The PDK used here is ASAP7 with modified .lib files: the timing, capacitance and power values were changed, while the .lef, .gds and wire RC files are unchanged. All results below are for the modified .lib, and differ from what the original PDK gives.

$ cat src/rtl/types_pkg.sv
// ============================================================================
// Module  : types (package)
// Brief   : Shared pipeline types for the memory stage and its neighbours.
// Revision: 1.0 - initial release
// ============================================================================
`default_nettype none

package types;

    typedef logic [3:0] wrstb_t;

    // Encoding 2'b11 is left unnamed; consumers treat it as NONE.
    typedef enum logic [1:0] {
        MEM_OP_NONE  = 2'b00,
        MEM_OP_LOAD  = 2'b01,
        MEM_OP_STORE = 2'b10
    } mem_op_e;

    typedef enum logic [1:0] {
        FW_SEL_NONE   = 2'b00,
        FW_SEL_EX_MEM = 2'b01,
        FW_SEL_MEM_WB = 2'b10
    } fw_sel_e;

    typedef enum logic [0:0] {
        MEM_ST_IDLE = 1'b0,
        MEM_ST_BUS  = 1'b1
    } mem_state_e;

    typedef struct packed {
        logic [4:0]  rd_addr;
        logic [31:0] rd_data;
        mem_op_e     mem_op;
        logic [31:0] mem_data;
    } mem_params_t;

    typedef struct packed {
        logic [4:0]  rd_addr;
        logic [31:0] rd_data;
    } wb_params_t;

    typedef struct packed {
        logic        req;
        logic        we;
        logic [31:0] addr;
        logic [31:0] wdata;
        wrstb_t      wrstb;
    } dbus_req_t;

    localparam wrstb_t      c_WRSTB_WORD = 4'hF;
    localparam logic [31:0] c_WORD_MASK  = 32'hFFFF_FFFC;

    function automatic logic is_mem_access(input mem_op_e op);
        return (op == MEM_OP_LOAD) || (op == MEM_OP_STORE);
    endfunction

endpackage

`default_nettype wire

$ cat src/rtl/mem_stage.sv
// ============================================================================
// Module  : mem_stage
// Brief   : Pipeline memory-access stage: word loads/stores over a req/ack
//           data bus, MEM/WB forwarding source (FW_SEL_MEM_WB) and load hazard
//           indication. Optional macro MEM_STAGE_ALIGN_CHECK_EN enables the
//           misaligned-access trap.
// Revision: 1.0 - initial release
// ============================================================================
`default_nettype none

module mem_stage
    import types::*;
(
    input  logic        clk,
    input  logic        rst,
    input  logic        in_valid,
    input  mem_params_t in_params,
    output logic        in_ready,
    output logic        dbus_req,
    output logic        dbus_we,
    output logic [31:0] dbus_addr,
    output logic [31:0] dbus_wdata,
    output wrstb_t      dbus_wrstb,
    input  logic        dbus_ack,
    input  logic [31:0] dbus_rdata,
    output logic        out_valid,
    output wb_params_t  out_params,
    output logic [4:0]  fw_rd_addr,
    output logic [31:0] fw_rd_data,
    output logic        fw_load_pending,
    output logic [4:0]  fw_load_rd,
    output logic        align_err
);

    mem_state_e  r_state;
    mem_state_e  w_state_next;
    mem_params_t r_op;
    logic        r_out_valid;
    wb_params_t  r_out_params;
    logic        r_align_err;
    dbus_req_t   w_dbus;
    logic        w_accept;
    logic        w_access;
    logic        w_misaligned;
    logic        w_bus_done;

    assign w_accept   = in_valid && (r_state == MEM_ST_IDLE);
    assign w_access   = is_mem_access(in_params.mem_op);
    assign w_bus_done = (r_state == MEM_ST_BUS) && dbus_ack;

`ifdef MEM_STAGE_ALIGN_CHECK_EN
    assign w_misaligned = (in_params.rd_data[1:0] != 2'b00);
`else
    assign w_misaligned = 1'b0;
`endif

    // State register; reset drops dbus_req immediately and abandons the access.
    always_ff @(posedge clk or posedge rst) begin
        if (rst) begin
            r_state <= MEM_ST_IDLE;
        end else begin
            r_state <= w_state_next;
        end
    end

    always_comb begin
        w_state_next = r_state;
        case (r_state)
            MEM_ST_IDLE: begin
                if (w_accept && w_access && !w_misaligned) begin
                    w_state_next = MEM_ST_BUS;
                end
            end
            MEM_ST_BUS: begin
                if (dbus_ack) begin
                    w_state_next = MEM_ST_IDLE;
                end
            end
            default: w_state_next = MEM_ST_IDLE;
        endcase
    end

    always_comb begin
        in_ready        = 1'b0;
        w_dbus          = '0;
        fw_load_pending = 1'b0;
        fw_load_rd      = 5'd0;
        case (r_state)
            MEM_ST_IDLE: begin
                in_ready = 1'b1;
            end
            MEM_ST_BUS: begin
                w_dbus.req   = 1'b1;
                w_dbus.we    = (r_op.mem_op == MEM_OP_STORE);
                w_dbus.addr  = r_op.rd_data & c_WORD_MASK;
                w_dbus.wdata = r_op.mem_data;
                w_dbus.wrstb = (r_op.mem_op == MEM_OP_STORE) ? c_WRSTB_WORD : 4'h0;
                if (r_op.mem_op == MEM_OP_LOAD) begin
                    fw_load_pending = 1'b1;
                    fw_load_rd      = r_op.rd_addr;
                end
            end
            default: in_ready = 1'b0;
        endcase
    end

    assign dbus_req   = w_dbus.req;
    assign dbus_we    = w_dbus.we;
    assign dbus_addr  = w_dbus.addr;
    assign dbus_wdata = w_dbus.wdata;
    assign dbus_wrstb = w_dbus.wrstb;

    always_ff @(posedge clk or posedge rst) begin
        if (rst) begin
            r_op <= '0;
        end else if (w_accept && w_access) begin
            r_op <= in_params;
        end
    end

    // Result register: every completion (pass-through, bus, or trap) pulses one cycle.
    always_ff @(posedge clk or posedge rst) begin
        if (rst) begin
            r_out_valid  <= 1'b0;
            r_out_params <= '0;
            r_align_err  <= 1'b0;
        end else begin
            r_out_valid  <= 1'b0;
            r_out_params <= '0;
            r_align_err  <= 1'b0;
            if (w_accept && !w_access) begin
                r_out_valid          <= 1'b1;
                r_out_params.rd_addr <= in_params.rd_addr;
                r_out_params.rd_data <= in_params.rd_data;
            end else if (w_accept && w_misaligned) begin
                r_out_valid <= 1'b1;
                r_align_err <= 1'b1;
            end else if (w_bus_done) begin
                r_out_valid <= 1'b1;
                if (r_op.mem_op == MEM_OP_LOAD) begin
                    r_out_params.rd_addr <= r_op.rd_addr;
                    r_out_params.rd_data <= dbus_rdata;
                end
            end
        end
    end

    assign out_valid  = r_out_valid;
    assign out_params = r_out_params;
    assign align_err  = r_align_err;
    assign fw_rd_addr = r_out_valid ? r_out_params.rd_addr : 5'd0;
    assign fw_rd_data = r_out_valid ? r_out_params.rd_data : 32'd0;

endmodule

`default_nettype wire
$ cat config.mk
export PLATFORM = asap7
export DESIGN_NAME = mem_stage
export DESIGN_NICKNAME = d
export VERILOG_FILES = /design/src/rtl/types_pkg.sv /design/src/rtl/mem_stage.sv
export SDC_FILE = /design/constraint.sdc
export NUM_CORES = 1
export LEC_CHECK = 0
export ABC_CLOCK_PERIOD_IN_PS = 670
export BUFFER_PORTS_ARGS = -buffer_cell BUFx2_ASAP7_75t_R
export CAP_MARGIN = 20
export CORE_MARGIN = 1
export CORE_UTILIZATION = 25
export CORNER = TC
export CTS_BUF_LIST = BUFx8_ASAP7_75t_R
export DETAILED_ROUTE_END_ITERATION = 10
export HOLD_SLACK_MARGIN = 10.0
export PLACE_DENSITY_LB_ADDON = 0.3
export SLEW_MARGIN = 20
export SYNTH_ARGS = -nofsm -noshare
export SYNTH_HDL_FRONTEND = slang
export SYNTH_SLANG_ARGS = --single-unit
export TC_NLDM_LIB_FILES = /design/modified/asap7sc7p5t_AO_RVT_TT_nldm_211120.lib /design/modified/asap7sc7p5t_INVBUF_RVT_TT_nldm_220122.lib /design/modified/asap7sc7p5t_OA_RVT_TT_nldm_211120.lib /design/modified/asap7sc7p5t_SIMPLE_RVT_TT_nldm_211120.lib /design/modified/asap7sc7p5t_SEQ_RVT_TT_nldm_220123.lib
$ cat constraint.sdc
# times in ps, capacitances in fF
create_clock -name clk -period 670 [get_ports clk]
set_input_delay 201 -clock clk [delete_from_list [all_inputs] [get_ports clk]]
set_output_delay 201 -clock clk [all_outputs]
set_load 1 [all_outputs]
$ cat asap7_excerpts/config.mk
# Some lines of asap7/config.mk
# The design's config.mk overrides what is set with ?=.
export DONT_USE_CELLS          = *x1p*_ASAP7* *xp*_ASAP7*
export DONT_USE_CELLS          += SDF* ICG*
export IO_PLACER_H             ?= M4
export IO_PLACER_V             ?= M5
export PLACE_DENSITY ?= 0.60
export MIN_ROUTING_LAYER       ?= M2
export MIN_CLK_ROUTING_LAYER   ?= M4
export MAX_ROUTING_LAYER       ?= M7
$ cat asap7_excerpts/tech.lef
# Some lines of asap7/lef/asap7_tech_1x_201209.lef
LAYER M1
  TYPE ROUTING ;
  DIRECTION VERTICAL ;
  PITCH 0.036 ;
  WIDTH 0.018 ;
END M1
LAYER M2
  TYPE ROUTING ;
  DIRECTION HORIZONTAL ;
  WIDTH 0.018 ;
  PITCH 0.045 0.036 ;
END M2
LAYER M3
  TYPE ROUTING ;
  DIRECTION VERTICAL ;
  PITCH 0.036 ;
  WIDTH 0.018 ;
END M3
LAYER M4
  TYPE ROUTING ;
  DIRECTION HORIZONTAL ;
  PITCH 0.048 ;
  WIDTH 0.024 ;
END M4
LAYER M5
  TYPE ROUTING ;
  DIRECTION VERTICAL ;
  PITCH 0.048 ;
  WIDTH 0.024 ;
END M5
LAYER M6
  TYPE ROUTING ;
  DIRECTION HORIZONTAL ;
  PITCH 0.064 ;
  WIDTH 0.032 ;
END M6
LAYER M7
  TYPE ROUTING ;
  DIRECTION VERTICAL ;
  PITCH 0.064 ;
  WIDTH 0.032 ;
  TYPE ROUTING ;
  DIRECTION VERTICAL ;
END M7
# Some lines of asap7/lef/asap7sc7p5t_28_R_1x_220121a.lef
SITE asap7sc7p5t
  CLASS CORE ;
  SIZE 0.054 BY 0.270 ;
END asap7sc7p5t
$ cat asap7_excerpts/setRC.tcl
# Some lines of asap7/setRC.tcl
# kohm/um and fF/um, for estimates until the routed wires are extracted.
set_layer_rc -layer M2 -resistance 4.62311E-02 -capacitance 1.84542E-01
set_layer_rc -layer M3 -resistance 3.63251E-02 -capacitance 1.53955E-01
set_layer_rc -layer M4 -resistance 2.03083E-02 -capacitance 1.89434E-01
set_layer_rc -layer M5 -resistance 1.93005E-02 -capacitance 1.71593E-01
set_layer_rc -layer M6 -resistance 1.18619E-02 -capacitance 1.76146E-01
set_layer_rc -layer M7 -resistance 1.25311E-02 -capacitance 1.47030E-01
set_wire_rc -signal -resistance 3.23151E-02 -capacitance 1.73323E-01
set_wire_rc -clock -resistance 5.13971E-02 -capacitance 1.44549E-01
$ cat asap7_excerpts/modified/cells.lib
/* Modified .lib (not the original ASAP7 values) */
/* An excerpt, not the whole library; the values are the modified ones that the flow read. Cells:
   for some kinds of gate, the type with the most instances after synthesis of run 1. It also covers
   part of the worst setup path after layout of run 1. Some of that path's arcs have their delay
   table, with only the index points near the path's slews and loads. The other tables are samples,
   cut to their first index points. All files have the units and conditions of the first. Other
   cells, attributes and tables are omitted. */
/* /design/modified/asap7sc7p5t_AO_RVT_TT_nldm_211120.lib (modified) */
library (asap7sc7p5t_AO_RVT_TT_nldm_211120) {
  delay_model : table_lookup;
  capacitive_load_unit (1,ff);
  leakage_power_unit : "1pW";
  time_unit : "1ps";
  voltage_unit : "1V";
  nom_voltage : 0.7;
  lu_table_template (delay_template_7x7_x1) {
    variable_1 : input_net_transition;
    variable_2 : total_output_net_capacitance;
  }
  cell (AO22x1_ASAP7_75t_R) {
    area : 0.13122;
    leakage_power () {
      value : 83.353;
    }
    pin (Y) {
      direction : output;
      function : "(A1 * A2) + (B1 * B2)";
      timing () {
        related_pin : "A1";
        timing_sense : positive_unate;
        timing_type : combinational;
        cell_rise (delay_template_7x7_x1) {
          index_1 ("5, 10, 20");
          index_2 ("0.72, 1.44");
          values ( \
            "22.3288, 26.1418", \
            "23.5867, 27.3969", \
            "26.0392, 29.8407" \
          );
        }
      }
    }
    pin (A1) {
      direction : input;
      capacitance : 0.358355;
    }
    pin (A2) {
      direction : input;
      capacitance : 0.392233;
    }
    pin (B1) {
      direction : input;
      capacitance : 0.381055;
    }
    pin (B2) {
      direction : input;
      capacitance : 0.406504;
    }
  }
}
/* /design/modified/asap7sc7p5t_INVBUF_RVT_TT_nldm_220122.lib (modified) */
library (asap7sc7p5t_INVBUF_RVT_TT_nldm_211120) {
  lu_table_template (delay_template_7x7_x1) {
    variable_1 : input_net_transition;
    variable_2 : total_output_net_capacitance;
  }
  cell (BUFx2_ASAP7_75t_R) {
    area : 0.0729;
    leakage_power () {
      value : 169.168;
    }
    pin (Y) {
      direction : output;
      function : "A";
      timing () {
        related_pin : "A";
        timing_sense : positive_unate;
        timing_type : combinational;
        cell_fall (delay_template_7x7_x1) {
          index_1 ("40, 80");
          index_2 ("1.44, 2.88");
          values ( \
            "31.4822, 34.7585", \
            "40.7166, 44.2465" \
          );
        }
      }
    }
    pin (A) {
      direction : input;
      capacitance : 0.518251;
    }
  }
  cell (BUFx6f_ASAP7_75t_R) {
    area : 0.1458;
    pin (Y) {
      direction : output;
      function : "A";
      timing () {
        related_pin : "A";
        timing_sense : positive_unate;
        timing_type : combinational;
        cell_rise (delay_template_7x7_x1) {
          index_1 ("80, 160");
          index_2 ("23.04, 46.08, 92.16, 184.32");
          values ( \
            "48.3139, 64.4481, 96.4953, 160.508", \
            "58.1382, 74.1957, 106.298, 170.784" \
          );
        }
      }
    }
    pin (A) {
      direction : input;
      capacitance : 1.16678;
    }
  }
  cell (INVx1_ASAP7_75t_R) {
    area : 0.04374;
    leakage_power () {
      value : 41.4386;
    }
    pin (Y) {
      direction : output;
      function : "!A";
      timing () {
        related_pin : "A";
        timing_sense : negative_unate;
        timing_type : combinational;
        cell_rise (delay_template_7x7_x1) {
          index_1 ("5, 10, 20");
          index_2 ("0.72, 1.44, 2.88");
          values ( \
            "7.66694, 10.9238, 17.2888", \
            "9.65629, 12.8936, 19.2173", \
            "12.8685, 16.9481, 23.4927" \
          );
        }
      }
    }
    pin (A) {
      direction : input;
      capacitance : 0.8617;
    }
  }
}
/* /design/modified/asap7sc7p5t_OA_RVT_TT_nldm_211120.lib (modified) */
library (asap7sc7p5t_OA_RVT_TT_nldm_211120) {
  lu_table_template (delay_template_7x7_x1) {
    variable_1 : input_net_transition;
    variable_2 : total_output_net_capacitance;
  }
  power_lut_template (power_template_7x7_x1) {
    variable_1 : input_transition_time;
    variable_2 : total_output_net_capacitance;
  }
  cell (OA21x2_ASAP7_75t_R) {
    area : 0.10206;
    leakage_power () {
      value : 256.064;
    }
    pin (Y) {
      direction : output;
      function : "(A1 * B) + (A2 * B)";
      timing () {
        related_pin : "A1";
        timing_sense : positive_unate;
        timing_type : combinational;
        cell_rise (delay_template_7x7_x1) {
          index_1 ("5, 10");
          index_2 ("1.44, 2.88");
          values ( \
            "25.0315, 29.4081", \
            "26.8364, 31.21" \
          );
        }
      }
      internal_power () {
        related_pin : "B";
        when : "(!A1 * A2)";
        rise_power (power_template_7x7_x1) {
          index_1 ("5, 10");
          index_2 ("1.44, 2.88");
          values ( \
            "0.106412, 0.111554", \
            "0.104143, 0.109131" \
          );
        }
      }
    }
    pin (A1) {
      direction : input;
      capacitance : 0.63234;
    }
    pin (A2) {
      direction : input;
      capacitance : 0.666776;
    }
    pin (B) {
      direction : input;
      capacitance : 0.652826;
    }
  }
}
/* /design/modified/asap7sc7p5t_SIMPLE_RVT_TT_nldm_211120.lib (modified) */
library (asap7sc7p5t_SIMPLE_RVT_TT_nldm_211120) {
  lu_table_template (delay_template_7x7_x1) {
    variable_1 : input_net_transition;
    variable_2 : total_output_net_capacitance;
  }
  power_lut_template (power_template_7x7_x1) {
    variable_1 : input_transition_time;
    variable_2 : total_output_net_capacitance;
  }
  cell (AND3x1_ASAP7_75t_R) {
    area : 0.08748;
    leakage_power () {
      value : 121.92;
    }
    pin (Y) {
      direction : output;
      function : "(A * B * C)";
      timing () {
        related_pin : "A";
        timing_sense : positive_unate;
        timing_type : combinational;
        cell_rise (delay_template_7x7_x1) {
          index_1 ("5, 10, 20");
          index_2 ("0.72, 1.44, 2.88");
          values ( \
            "17.5226, 20.5485, 25.7234", \
            "18.5592, 21.623, 26.7384", \
            "20.8521, 23.8278, 28.9936" \
          );
        }
      }
    }
    pin (A) {
      direction : input;
      capacitance : 0.760784;
    }
    pin (B) {
      direction : input;
      capacitance : 0.713389;
    }
    pin (C) {
      direction : input;
      capacitance : 0.712454;
    }
  }
  cell (NAND2x2_ASAP7_75t_R) {
    area : 0.1458;
    leakage_power () {
      value : 144.152;
    }
    pin (Y) {
      direction : output;
      function : "(!A) + (!B)";
      timing () {
        related_pin : "A";
        timing_sense : negative_unate;
        timing_type : combinational;
        cell_rise (delay_template_7x7_x1) {
          index_1 ("5, 10");
          index_2 ("1.44, 2.88");
          values ( \
            "13.4004, 17.3473", \
            "15.602, 19.4951" \
          );
        }
      }
    }
    pin (A) {
      direction : input;
      capacitance : 2.59477;
    }
    pin (B) {
      direction : input;
      capacitance : 2.75335;
    }
  }
  cell (NOR2x1_ASAP7_75t_R) {
    area : 0.08748;
    leakage_power () {
      value : 96.8341;
    }
    pin (Y) {
      direction : output;
      function : "(!A * !B)";
      timing () {
        related_pin : "A";
        timing_sense : negative_unate;
        timing_type : combinational;
        cell_fall (delay_template_7x7_x1) {
          index_1 ("160, 320");
          index_2 ("0.72, 1.44");
          values ( \
            "39.0523, 47.0212", \
            "53.4791, 64.1579" \
          );
        }
      }
      internal_power () {
        related_pin : "B";
        rise_power (power_template_7x7_x1) {
          index_1 ("5, 10");
          index_2 ("0.72, 1.44");
          values ( \
            "0.262293, 0.267434", \
            "0.253977, 0.261887" \
          );
        }
      }
    }
    pin (A) {
      direction : input;
      capacitance : 1.3218;
    }
    pin (B) {
      direction : input;
      capacitance : 1.34268;
    }
  }
  cell (OR3x1_ASAP7_75t_R) {
    area : 0.08748;
    leakage_power () {
      value : 94.835;
    }
    pin (Y) {
      direction : output;
      function : "(A) + (B) + (C)";
      timing () {
        related_pin : "A";
        timing_sense : positive_unate;
        timing_type : combinational;
        cell_rise (delay_template_7x7_x1) {
          index_1 ("5, 10, 20");
          index_2 ("0.72, 1.44");
          values ( \
            "15.5665, 19.147", \
            "17.5271, 21.1008", \
            "20.8908, 24.4732" \
          );
        }
      }
    }
    pin (A) {
      direction : input;
      capacitance : 0.703896;
    }
    pin (B) {
      direction : input;
      capacitance : 0.658144;
    }
    pin (C) {
      direction : input;
      capacitance : 0.658484;
    }
  }
  cell (TIEHIx1_ASAP7_75t_R) {
    area : 0.04374;
    leakage_power () {
      value : 0.89437;
    }
    pin (H) {
      direction : output;
      function : "1";
    }
  }
  cell (XNOR2x2_ASAP7_75t_R) {
    area : 0.16038;
    leakage_power () {
      value : 338.248;
    }
    pin (Y) {
      direction : output;
      function : "(A * B) + (!A * !B)";
      timing () {
        related_pin : "A";
        timing_sense : positive_unate;
        timing_type : combinational;
        when : "B";
        cell_rise (delay_template_7x7_x1) {
          index_1 ("5, 10");
          index_2 ("1.44, 2.88, 5.76");
          values ( \
            "24.802, 28.9877, 36.1758", \
            "26.1096, 30.2948, 37.4844" \
          );
        }
      }
    }
    pin (A) {
      direction : input;
      capacitance : 0.924022;
    }
    pin (B) {
      direction : input;
      capacitance : 0.893331;
    }
  }
}
/* /design/modified/asap7sc7p5t_SEQ_RVT_TT_nldm_220123.lib (modified) */
library (asap7sc7p5t_SEQ_RVT_TT_nldm_220123) {
  lu_table_template (delay_template_7x7) {
    variable_1 : input_net_transition;
    variable_2 : total_output_net_capacitance;
  }
  power_lut_template (passive_power_template_7x1) {
    variable_1 : input_transition_time;
  }
  cell (DFFASRHQNx1_ASAP7_75t_R) {
    area : 0.37908;
    leakage_power () {
      value : 300.097;
    }
    pin (QN) {
      direction : output;
      function : "IQN";
      timing () {
        related_pin : "CLK";
        timing_sense : non_unate;
        timing_type : rising_edge;
        cell_rise (delay_template_7x7) {
          index_1 ("10, 20, 40, 80");
          index_2 ("5.76, 11.52, 23.04");
          values ( \
            "89.7306, 116.68, 167.743", \
            "93.4587, 120.431, 171.321", \
            "99.6504, 126.596, 177.66", \
            "108.422, 135.387, 186.418" \
          );
        }
      }
    }
    pin (CLK) {
      direction : input;
      capacitance : 0.64343;
      internal_power () {
        when : "(!D * !RESETN * !SETN * !QN)";
        rise_power (passive_power_template_7x1) {
          index_1 ("5, 10");
          values ( \
            "0.208271, 0.206004" \
          );
        }
      }
    }
    pin (D) {
      direction : input;
      capacitance : 0.780734;
    }
    pin (RESETN) {
      direction : input;
      capacitance : 1.02831;
    }
    pin (SETN) {
      direction : input;
      capacitance : 1.50044;
    }
    ff (IQN,IQNN) {
      clear : "!SETN";
      clocked_on : "CLK";
      next_state : "!D";
      preset : "!RESETN";
    }
  }
}
(results with the modified .lib)
# After elaboration in Yosys (flattened, before gate mapping)

Index checks and enable logic that the tools add are counted.

Register bits after elaboration: 110
Output and inout bits: 153
Input bits: 107
Logic and storage cells: 36

Bitwise operators: 1
Eq/ne operators: 4
Reductions and logical operators: 6
Multiplexer cells: 17

Operators by type and width:

| cell               | number |
|---|---|
| $mux 37            | 3 |
| $mux 70            | 1 |
| $mux 32            | 1 |
| $mux 5             | 3 |
| $mux 1             | 7 |
| $eq 2x1->1 const B | 2 |
| $eq 2x2->1 const B | 2 |
| $logic_and 1x1->1  | 4 |
| $mux 4             | 1 |
| $pmux 1 s2         | 1 |
| $logic_not 1->1    | 1 |
| $logic_or 1x1->1   | 1 |
| $not 1->1          | 1 |

# Longest topological paths before layout

Gate-level depths: netlist of run 1.

Depth after elaboration: 5
Mapped depth: 6
Mapped depth without buffers: 3

# Worst setup path after synthesis of run 1

Ideal clock, no wire load.

Path kind: register to output
Start: register r_state
End: output fw_load_rd[0]
Path slack: 250.1 ps
Arrival: 218.9 ps
Path buffers: 3
Stages on the path, launching flop included: 6
Required time: 469.0 ps
Cells stage by stage: DFFASRHQNx1 -> BUFx3 -> BUFx2 -> OR3x1 -> BUFx2 -> NOR2x1

Longest elaborated chain between the ends: 1

Ends and longest elaborated chain:

| item                   | line            | source |
|---|---|---|
| from (decl)            | mem_stage.sv:35 | `mem_state_e r_state;` |
| from (signal assigned) | mem_stage.sv:62 | `r_state <= w_state_next;` |
| $mux 5                 | mem_stage.sv:88 | `case (r_state)` |
| to (decl)              | mem_stage.sv:31 | `output logic [4:0] fw_load_rd,` |

No other way between the ends.

# Worst setup path after layout of run 1

Start: register r_state
End: output dbus_addr[12]

Longest elaborated chain between the ends: 1

Ends and longest elaborated chain:

| item      | line            | source |
|---|---|---|
| $mux 70   | mem_stage.sv:88 |  |
| to (decl) | mem_stage.sv:21 | `output logic [31:0] dbus_addr,` |

No other way between the ends.

# Use of the excerpt's cells after synthesis of run 1

Cells by type:

| cell            | number | total area (um^2) |
|---|---|---|
| INVx1           | 112    | 4.899 |
| DFFASRHQNx1     | 108    | 40.941 |
| NOR2x1          | 105    | 9.185 |
| OA21x2          | 70     | 7.144 |
| OR3x1           | 68     | 5.949 |
| BUFx2           | 37     | 2.697 |
| AO22x1          | 27     | 3.543 |
| AND3x1          | 3      | 0.262 |
| XNOR2x2         | 1      | 0.160 |
| BUFx6f          | 1      | 0.146 |
| NAND2x2         | 1      | 0.146 |
| TIEHIx1         | 1      | 0.044 |
| other types (8) | 26     | 2.974 |
| all cells       | 560    | 78.090 |

# Worst setup path after layout of run 1, arc by arc

Extracted parasitics: loads include the wires, and delays are computed at the effective capacitance, not at the whole load.

Path kind: register to output
Clock arrival at the launching flip-flop: 62.6 ps

Arc by arc:

| cell        | timing arc | edges      | input wire delay (ps) | input transition (ps) | fanout | output load (fF) | cell delay (ps) |
|---|---|---|---|---|---|---|---|
| DFFASRHQNx1 | CLK->QN    | rise->rise | 0.0                   | 28.7                  | 11     | 14.64            | 135.9 |
| BUFx6f      | A->Y       | rise->rise | 1.0                   | 159.7                 | 34     | 50.66            | 58.0 |
| NOR2x1      | A->Y       | rise->fall | 46.2                  | 164.6                 | 1      | 0.66             | 38.8 |
| BUFx2       | A->Y       | fall->fall | 0.1                   | 40.6                  | 1      | 1.15             | 30.9 |

Arrival: 373.5 ps
Required time: 469.0 ps
Path slack: 95.5 ps

(results with the modified .lib)
==> metrics, run 1 <==
status completed; reg2reg start r_state$_DFF_PP0_; Post-CTS Setup Inserts 0; GP Congestion around 0.54; Seq/Total Area, Yosys 52.4%; ranking of synthesized cells by area DFFASRHQNx1, NOR2x1, OA21x2, OR3x1, INVx1; I/O Pins 260; Initial Util between 20% and 30%; post-CTS resize count 0; vias post-DR between 6k and 7k; NetSw about 0.00023 W; VDD IR-drop max about 1.1 mV; critical path class register to output pin; dpl hpwl roughly 1600 µm; max_slew headroom between 20% and 30%; Pins Over Slew Limit 0; CTS Buf Count 9; crit path max fanout 34; vias in the first global route a little under 6k; Slowest-stage cell, CP DFFASRHQNx1; combinational share of power 32.8%; Max clock buf depth 2; worst setup path startpoint r_state$_DFF_PP0_; post-synth top area share a little over half; most common cell in the netlist INVx1; fin crit period 574 ps; clock insertion delay at the later pin of the skew report around 63 ps; Port Buffers 256; CTS tree built; cell-by-cell trace of the critical path BUFx6f > NOR2x1 > BUFx2; clk_skew a little under 6 ps; Worst EP required 469 ps; pwr dens about 5000 mW/mm²; Hold Startpoint r_op[69]$_DFFE_PP0P_; Post-synth top cells INVx1, DFFASRHQNx1, NOR2x1; Post-Syn Area 78.1 µm²; Tcrit/Tclk final between 80% and 90%; Startpoint Class register; Warnings, synthesis 1; Main synth FF type DFFASRHQNx1; ys async rst share 100%; die area slightly below 400 µm²; area leader, netlist DFFASRHQNx1; clk slew on worst S/H paths around 29 ps; Synth Instances 560; clk root buf BUFx8; Pint roughly 0.00029 W; Chip Width between 15 and 20 µm; Clock Sinks ~110; post-synthesis cell type count 20; Hold WC Path Type register to register; Post-Layout Cell Count just over 1k; largest net degree at the start of global routing 68; Routed Antenna Nets 0; Placed Instances between 1k and 1.5k; crit-path max cell delay between 100 and 150 ps; H-tree depth 3; Synth Register Bits 108; fmax ~1.7 GHz; via density per instance about 6; Static Leakage 82.5 nW; first-pass GRT wire length 3240 µm; GR Util All Layers under 10%; Sw Ratio between 40% and 50%; Worst Path Arrival roughly 370 ps; Final Hold Fails 0; Avg Cell Area, Syn 0.139 µm²; RSZ-0062 raised after global routing false; drt pass-1 iters 3; total wire length about 2200 µm; Flop pwr share between 30% and 40%; # hold bufs at CTS 0; Worst setup EP type output pin; Nets about 1k; DR WL/cell between 2 and 2.5 µm; Setup TNS 0 ps; DRC violations left 0; row count 65; detailed router's first-iteration violation count 127; hold slack roughly 90 ps; worst-margin pin slew about 230 ps; fraction of layout cells with a size suffix above 1 a little over 40%; Area Growth Syn to Fin 34.7%; core box area between 300 and 400 µm²; ANT cells 0; final setup fails 0; total grt overflow 0; DIE HEIGHT approximately 20 µm; Clock power frac around 28%; max cap viols 0
## area by class of cell
class | count | area, µm²
fillers | 1587 | 204
flip-flops and latches | 108 | 40.9
multi-input cells | 290 | 28.4
repair buffers | 266 | 19.8
inverters | 112 | 4.94
tie cells | 111 | 4.86
well taps | 130 | 3.79
clock buffers | 9 | 1.57
clock inverters | 7 | 0.860
## power groups by stage
stage,clock network (W),registers (W),logic (W)
2_1_floorplan,0,0.000203,0.000122
3_3_place_gp,0,0.000210,0.000172
4_1_cts,0.000148,0.000206,0.000174
6_report,0.000145,0.000206,0.000171
5_1_grt,0.000154,0.000209,0.000182
3_5_place_dp,0,0.000209,0.000174
## logic make-up after synthesis
| logic type | share of synthesized area [%] |
|---|---|
| AO/OA/AOI/OAI | 16.0 |
| flip-flops | 52.4 |
| XOR/XNOR | 0.205 |
| AND/OR/NAND/NOR | 20.2 |
| buffers and inverters | 11.1 |
| other | 0.112 |
## flip-flops by register name (all words and copies together), names as in the netlist
| register | cells |
|---|---|
| r_op | 69 |
| out_params | 37 |
| out_valid | 1 |
| r_state | 1 |
## worst max-delay path, delay by kind of cell (launching register included)
kind / cells / cell delay (ps)
DFF: 1 / 136
and+or+nand+nor: 1 / 39
buffers and inverters: 2 / 89
## layer usage
metal	share of wire [%]	up-vias	wire length (µm)	global-route usage [%]
M3	44	394	953	12.3
M1	-	2307	-	-
M7	0	-	0	0
M5	7.6	0	165	3.06
M4	9.9	157	216	2.93
M2	39	3362	849	14.8
M6	0	0	0	0
## worst paths after layout
| check | to | slack [ps] | cells past startpoint |
|---|---|---|---|
| hold / removal | out_params[35]$_DFF_PP0_ | 88 | 2 |
| setup reg to reg | r_op[56]$_DFFE_PP0P_ | 207 | 6 |
| max in group asynchronous | r_op[55]$_DFFE_PP0P_ | 338 | 3 |
| setup / recovery | dbus_addr[12] | 96 | 3 |
| hold reg to reg | out_params[35]$_DFF_PP0_ | 88 | 2 |
| min in group asynchronous | r_op[15]$_DFFE_PP0P_ | 154 | 2 |
## through the flow
step           cell area [µm²]  worst slack [ps]  power (W)  util (%)
3_3_place_gp               103               194   0.000382      33.3
4_1_cts                    105               122   0.000528      34.1
3_5_place_dp               103               193   0.000383      33.3
5_1_grt                    105              87.0   0.000545      34.1
2_1_floorplan             82.9              18.8   0.000324         -
6_report                   105              95.5   0.000522      34.1
## layout by cell type (no fill, tap or decap)
| cell type | n |
|---|---|
| AND3x1 | 3 |
| AND4x1 | 1 |
| AO21x1 | 2 |
| AO22x1 | 27 |
| AO22x2 | 10 |
| BUFx10 | 1 |
| BUFx2 | 256 |
| BUFx3 | 6 |
| BUFx6f | 3 |
| BUFx8 | 9 |
| CKINVDCx6p67 | 1 |
| DFFASRHQNx1 | 108 |
| INVx1 | 111 |
| INVx2 | 3 |
| INVx4 | 1 |
| INVx5 | 1 |
| INVx6 | 2 |
| NAND2x2 | 1 |
| NOR2x1 | 105 |
| NOR2x2 | 1 |
| OA21x2 | 70 |
| OA22x2 | 1 |
| OR3x1 | 68 |
| TIEHIx1 | 108 |
| TIELOx1 | 3 |
| XNOR2x2 | 1 |
(Power assumes the default switching activity.)
==> run 2, diff against run 1 <==
ABC_AREA = 1   (was default)
(results with the modified .lib)
==> metrics, run 2 <==
Startpoint Class register; max_slew headroom 29.1%; critical path class register to output pin; detailed router's first-iteration violation count about 170; ANT cells 0; clk slew on worst S/H paths approximately 26 ps; Tot Pwr about 0.00054 W; ranking of synthesized cells by area DFFASRHQNx1, AND3x1, NOR2x1, AOI21x1, INVx1; Setup TNS 0 ps; Post-Route Utilization between 30% and 40%; first-pass GRT wire length around 3400 µm; cell-by-cell trace of the critical path BUFx6f > NOR2x1 > BUFx2; Worst setup EP type output pin; clk_skew a little under 4 ps; post-CTS resize count 0; Nets 1045; hold slack between 60 and 70 ps; worst reg-to-reg path cell count 5; Slowest-stage cell, CP DFFASRHQNx1; fin crit period 551 ps; Chip Width 20 µm; # hold bufs at CTS 0; Worst Path Arrival 350 ps; via density per instance 5.95; status completed; max cap viols 0; dpl hpwl 1600 µm; Reg area 40.9 µm²; Worst EP required between 400 and 500 ps; Placed Instances roughly 1.1k; Synth Register Bits about 110; Tcrit/Tclk final a little over 80%; RR Endpoint r_op[29]$_DFFE_PP0P_; Post-CTS Setup Inserts 0; most common cell in the netlist INVx1; Post-synth top cells INVx1, AND3x1, DFFASRHQNx1; fmax 1.81 GHz; post-synthesis adder-cell area fraction 0%; Largest register FFs 69; pwr dens between 4000 and 5000 mW/mm²; hold path endpoint r_op[67]$_DFFE_PP0P_; Clock Sinks ~110; crit-path max cell delay roughly 130 ps; I/O Pins 260; Warnings, synthesis 1; CTS tree built; Synth Instances between 600 and 700; Main synth FF type DFFASRHQNx1; Initial Util approximately a quarter; Hold WC Path Type register to register; Post-Layout Cell Count 1075; DIE HEIGHT roughly 20 µm; Seq/Total Area, Yosys 50.5%; GP Congestion roughly 0.55; vias in the first global route ~6k; Routed Antenna Nets 0; GR Util All Layers a little under 7%; number of fill cells between 1.5k and 2k; VDD IR-drop max around 1 mV; H-tree depth 3; Avg Cell Area, Syn around 0.13 µm²; largest net degree at the start of global routing between 70 and 80; compound-cell area share of the yosys netlist approximately 14%; final setup fails 0; Final Hold Fails 0; ys async rst share 100%; total grt overflow 0; worst-margin pin slew ~230 ps; post-synthesis share of cell area spent on xor and xnor gates less than 1%; largest family of logic cells by synthesized area simple AND/OR/NAND/NOR gates; crit path max fanout 30; Hold Startpoint r_op[67]$_DFFE_PP0P_; WHS Path Cells 1; area leader, netlist DFFASRHQNx1; Static Leakage approximately 83 nW; vias post-DR approximately 6.4k; worst setup path startpoint r_state$_DFF_PP0_; post-synthesis cell type count 19; Multi-input gate area 31.0 µm²; core box area around 320 µm²; drt pass-1 iters 3; DR WL/cell 2.10 µm; die area approximately 400 µm²; Area Growth Syn to Fin 33.3%; CTS Buf Count 9; DRC violations left 0; RSZ-0062 raised after global routing false; clk root buf BUFx8; reg2reg start r_state$_DFF_PP0_; total wire length 2260 µm; commonest non-fill, non-tap cells in the layout BUFx2, INVx1, AND3x1, DFFASRHQNx1, TIEHIx1; Max clock buf depth 2; Post-Syn Area slightly above 80 µm²; fraction of layout cells with a size suffix above 1 between 30 and 40%; post-synth top area share about half; clock insertion delay at the later pin of the skew report 60 ps; Most flops, register r_op; Pins Over Slew Limit 0; most common library cell in the layout ignoring fill and taps BUFx2; r2r setup slk 217 ps; simple logic cell fraction of the synthesized area 23.7%; row count 66; Port Buffers 256
-- run 2: cell count changes after synthesis, sizes merged, moves of 2 or more --
cell	change
AO21	+37
NOR2	-7
AO22	-37
INV	+4
OR3	-68
BUF	+2
AND2	+5
OA21	-70
OAI21	+2
AND3	+109
AOI21	+67
-- run 2: cell type report --
| class | count | share of cell area [%] |
|---|---|---|
| clock buffers | 11 | 1.78 |
| well taps | 132 | 3.57 |
| repair buffers | 264 | 18.2 |
| flip-flops and latches | 108 | 37.9 |
| clock inverters | 5 | 0.594 |
| multi-input cells | 328 | 28.7 |
| inverters | 116 | 4.75 |
| tie cells | 111 | 4.50 |
-- run 2: kinds of logic (layout without fill, tap and decap cells) --
family                 count (synthesis)  count (layout)
AO/OA/AOI/OAI                        108             108
XOR/XNOR                               2               2
buffers and inverters                166             396
flip-flops                           108             108
other                                  2             111
AND/OR/NAND/NOR                      218             218
-- run 2: worst max-delay path: cells and delay by family, from the launching register on --
family	cells	cell delay, ps
buf+inv	2	87
flops	1	134
simple gates	1	34
-- run 2: report_power, final --
group          total, W  leakage (nW)  switching [W]  internal [W]
clock network  0.000149          3.66      0.0000861     0.0000626
logic          0.000176          59.2       0.000104     0.0000726
registers      0.000210          19.7      0.0000443      0.000166
total          0.000535          82.6       0.000234      0.000301
-- run 2: worst max path at each step --
stage	slack [ps]	to	depth (start not counted)
final	119	dbus_wdata[31]	3
after global routing	107	dbus_wdata[25]	3
after CTS	123	dbus_wdata[31]	3
after detailed placement	196	dbus_wdata[31]	3
after global placement	200	dbus_wdata[25]	3
after floorplan	19	out_params[0]$_DFF_PP0_	1
-- run 2: routing by layer --
| layer | routed length [µm] | part of all wire (%) | vias to the layer above | global-route usage, % |
|---|---|---|---|---|
| M2 | 941 | 42 | 3439 | 16.3 |
| M5 | 104 | 4.6 | 0 | 2.36 |
| M6 | 0 | 0 | 0 | 0 |
| M7 | 0 | 0 | - | 0 |
| M3 | 940 | 42 | 422 | 11.7 |
| M4 | 273 | 12 | 108 | 3.33 |
| M1 | - | - | 2424 | - |
-- run 2: through the flow --
stage	area (µm²)	setup WS (ps)
final	108	119
after global routing	108	107
after CTS	108	123
after detailed placement	105	196
after global placement	105	200
after floorplan	85.8	18.8
==> run 3, diff against run 2 <==
ABC_AREA = 0   (was 1)
ABC_CLOCK_PERIOD_IN_PS = 526   (was 670)
clock period = 526 ps   (was 670 ps; I/O delays follow)
(results with the modified .lib)
==> metrics, run 3 (synthesized netlist as in run 1, its figures left out) <==
total grt overflow 0; WL M3 about 960 µm; core box area approximately 300 µm²; H-tree depth 3; via density per instance around 5.9; Area after DPL approximately 100 µm²; DIE HEIGHT about 20 µm; Pins Over Slew Limit 0; GP Congestion between 0.5 and 0.6; Worst Path Arrival a little over 300 ps; Max clock buf depth 2; CTS tree built; Largest register FFs 69; GR Util All Layers 6.77%; Initial Util between 20% and 30%; DRC violations left 0; crit path max fanout 11; M2 WL between 800 and 900 µm; Multi-input gate area ~28 µm²; fin crit period 464 ps; worst-margin pin slew 204 ps; Area Growth Syn to Fin 35.0%; die area 387 µm²; M3 usage between 10% and 20%; Post-CTS Setup Inserts 0; RSZ-0062 raised after global routing false; Clock Sinks 108; dpl hpwl roughly 1600 µm; Final Hold Fails 0; Setup TNS 0 ps; total wire length between 2000 and 2500 µm; M4 wire len approximately 210 µm; final setup fails 0; detailed router's first-iteration violation count 90; clk_skew 4.01 ps; I/O Pins 260; drt pass-1 iters 3; row count 65; GR Util M4 under 10%; post-CTS resize count 0; Port Buffers about 260; ANT cells 0; first-pass GRT wire length around 3200 µm; max_slew headroom 36.1%; critical path class register to output pin; number of fill cells between 1.5k and 2k; Worst EP required around 370 ps; Hold WC Path Type register to register; CTS Buf Count 9; commonest non-fill, non-tap cells in the layout BUFx2, INVx1, DFFASRHQNx1, TIEHIx1, NOR2x1; Top Usage Layer GRT M2; clk root buf BUFx8; Routed Antenna Nets 0; Startpoint Class register; largest net degree at the start of global routing ~70; post-route cell area ~110 µm²; Tcrit/Tclk final a little under 90%; Worst setup EP type output pin; fraction of layout cells with a size suffix above 1 between 40 and 50%; vias post-DR between 6k and 7k; most common library cell in the layout ignoring fill and taps BUFx2; VDD IR-drop max about 1.5 mV; # hold bufs at CTS 0; Nets 1012; DR WL/cell about 2.1 µm; Static Leakage about 83 nW; clock insertion delay at the later pin of the skew report 60 ps; Chip Width approximately 20 µm; max cap viols 0; fmax roughly 2.2 GHz; Reg area 40.9 µm²; status completed; M2 GRT Util 15.0%; clk slew on worst S/H paths around 23 ps; vias in the first global route 5774; Most flops, register r_op; pwr dens 6190 mW/mm²
==> run 3: cell types whose count changed in the layout (fill, tap and decap cells not counted), moves of 6 or more <==
cell     change
AO22x2      +10
BUFx3        +9
AOI21x1     -67
AO21x1      -37
AND3x1     -109
AO22x1      +27
NOR2x1       +6
OA21x2      +70
OR3x1       +68
==> run 3: cell type report <==
class	instances	share of cell area, %
Sequential cell	108	38.8
Multi-Input combinational cell	290	26.9
Timing Repair Buffer	273	19.4
Inverter	112	4.69
Tie cell	111	4.60
Tap cell	130	3.59
Clock buffer	9	1.49
Clock inverter	7	0.415
==> run 3: power breakdown <==
group	total, W	internal (W)	leakage (nW)	switching (W)
combinational	0.000223	0.0000996	61.0	0.000123
sequential	0.000260	0.000209	19.5	0.0000503
clock	0.000171	0.0000656	3.00	0.000105
total	0.000653	0.000374	83.5	0.000279
==> run 3: path summary, 6_finish.rpt <==
kind / startpoint / endpoint / slack [ps] / depth (start not counted)
worst min register to register: r_op[68]$_DFFE_PP0P_ / out_params[34]$_DFF_PP0_ / 86 / 2
worst max register to register: r_state$_DFF_PP0_ / out_params[5]$_DFF_PP0_ / 159 / 4
min in group asynchronous: rst / r_op[0]$_DFFE_PP0P_ / 116 / 2
worst max-delay path: out_valid$_DFF_PP0_ / fw_rd_data[31] / 62 / 3
max in group asynchronous: rst / r_op[11]$_DFFE_PP0P_ / 266 / 3
worst min-delay path: r_op[68]$_DFFE_PP0P_ / out_params[34]$_DFF_PP0_ / 86 / 2
==> run 3: per-stage QoR <==
stage | hold slack, ps | util, % | setup slack (ps) | total power, W | std cells
CTS | 86.9 | 34.1 | 54.6 | 0.000661 | 1040
floorplan | 87.4 | - | 149 | 0.000413 | 669
global placement | 89.4 | 33.5 | 95.4 | 0.000489 | 1024
global route | 91.5 | 34.1 | 46.6 | 0.000681 | 1040
finish | 86.2 | 34.1 | 61.9 | 0.000653 | 1040
detailed placement | 89.6 | 33.5 | 94.5 | 0.000490 | 1024
==> run 3: routing by layer <==
layer / vias to the layer above / share of wire (%)
M4: 159 / 9.4
M2: 3279 / 40
M1: 2321 / -
M7: - / 0
M5: 0 / 7.2
M6: 0 / 0
M3: 390 / 44
==> run 3: worst max-delay path: stages, from the launching register on <==
cell         delay [ps]
DFFASRHQNx1         133
BUFx3                59
NOR2x1               21
BUFx2                24
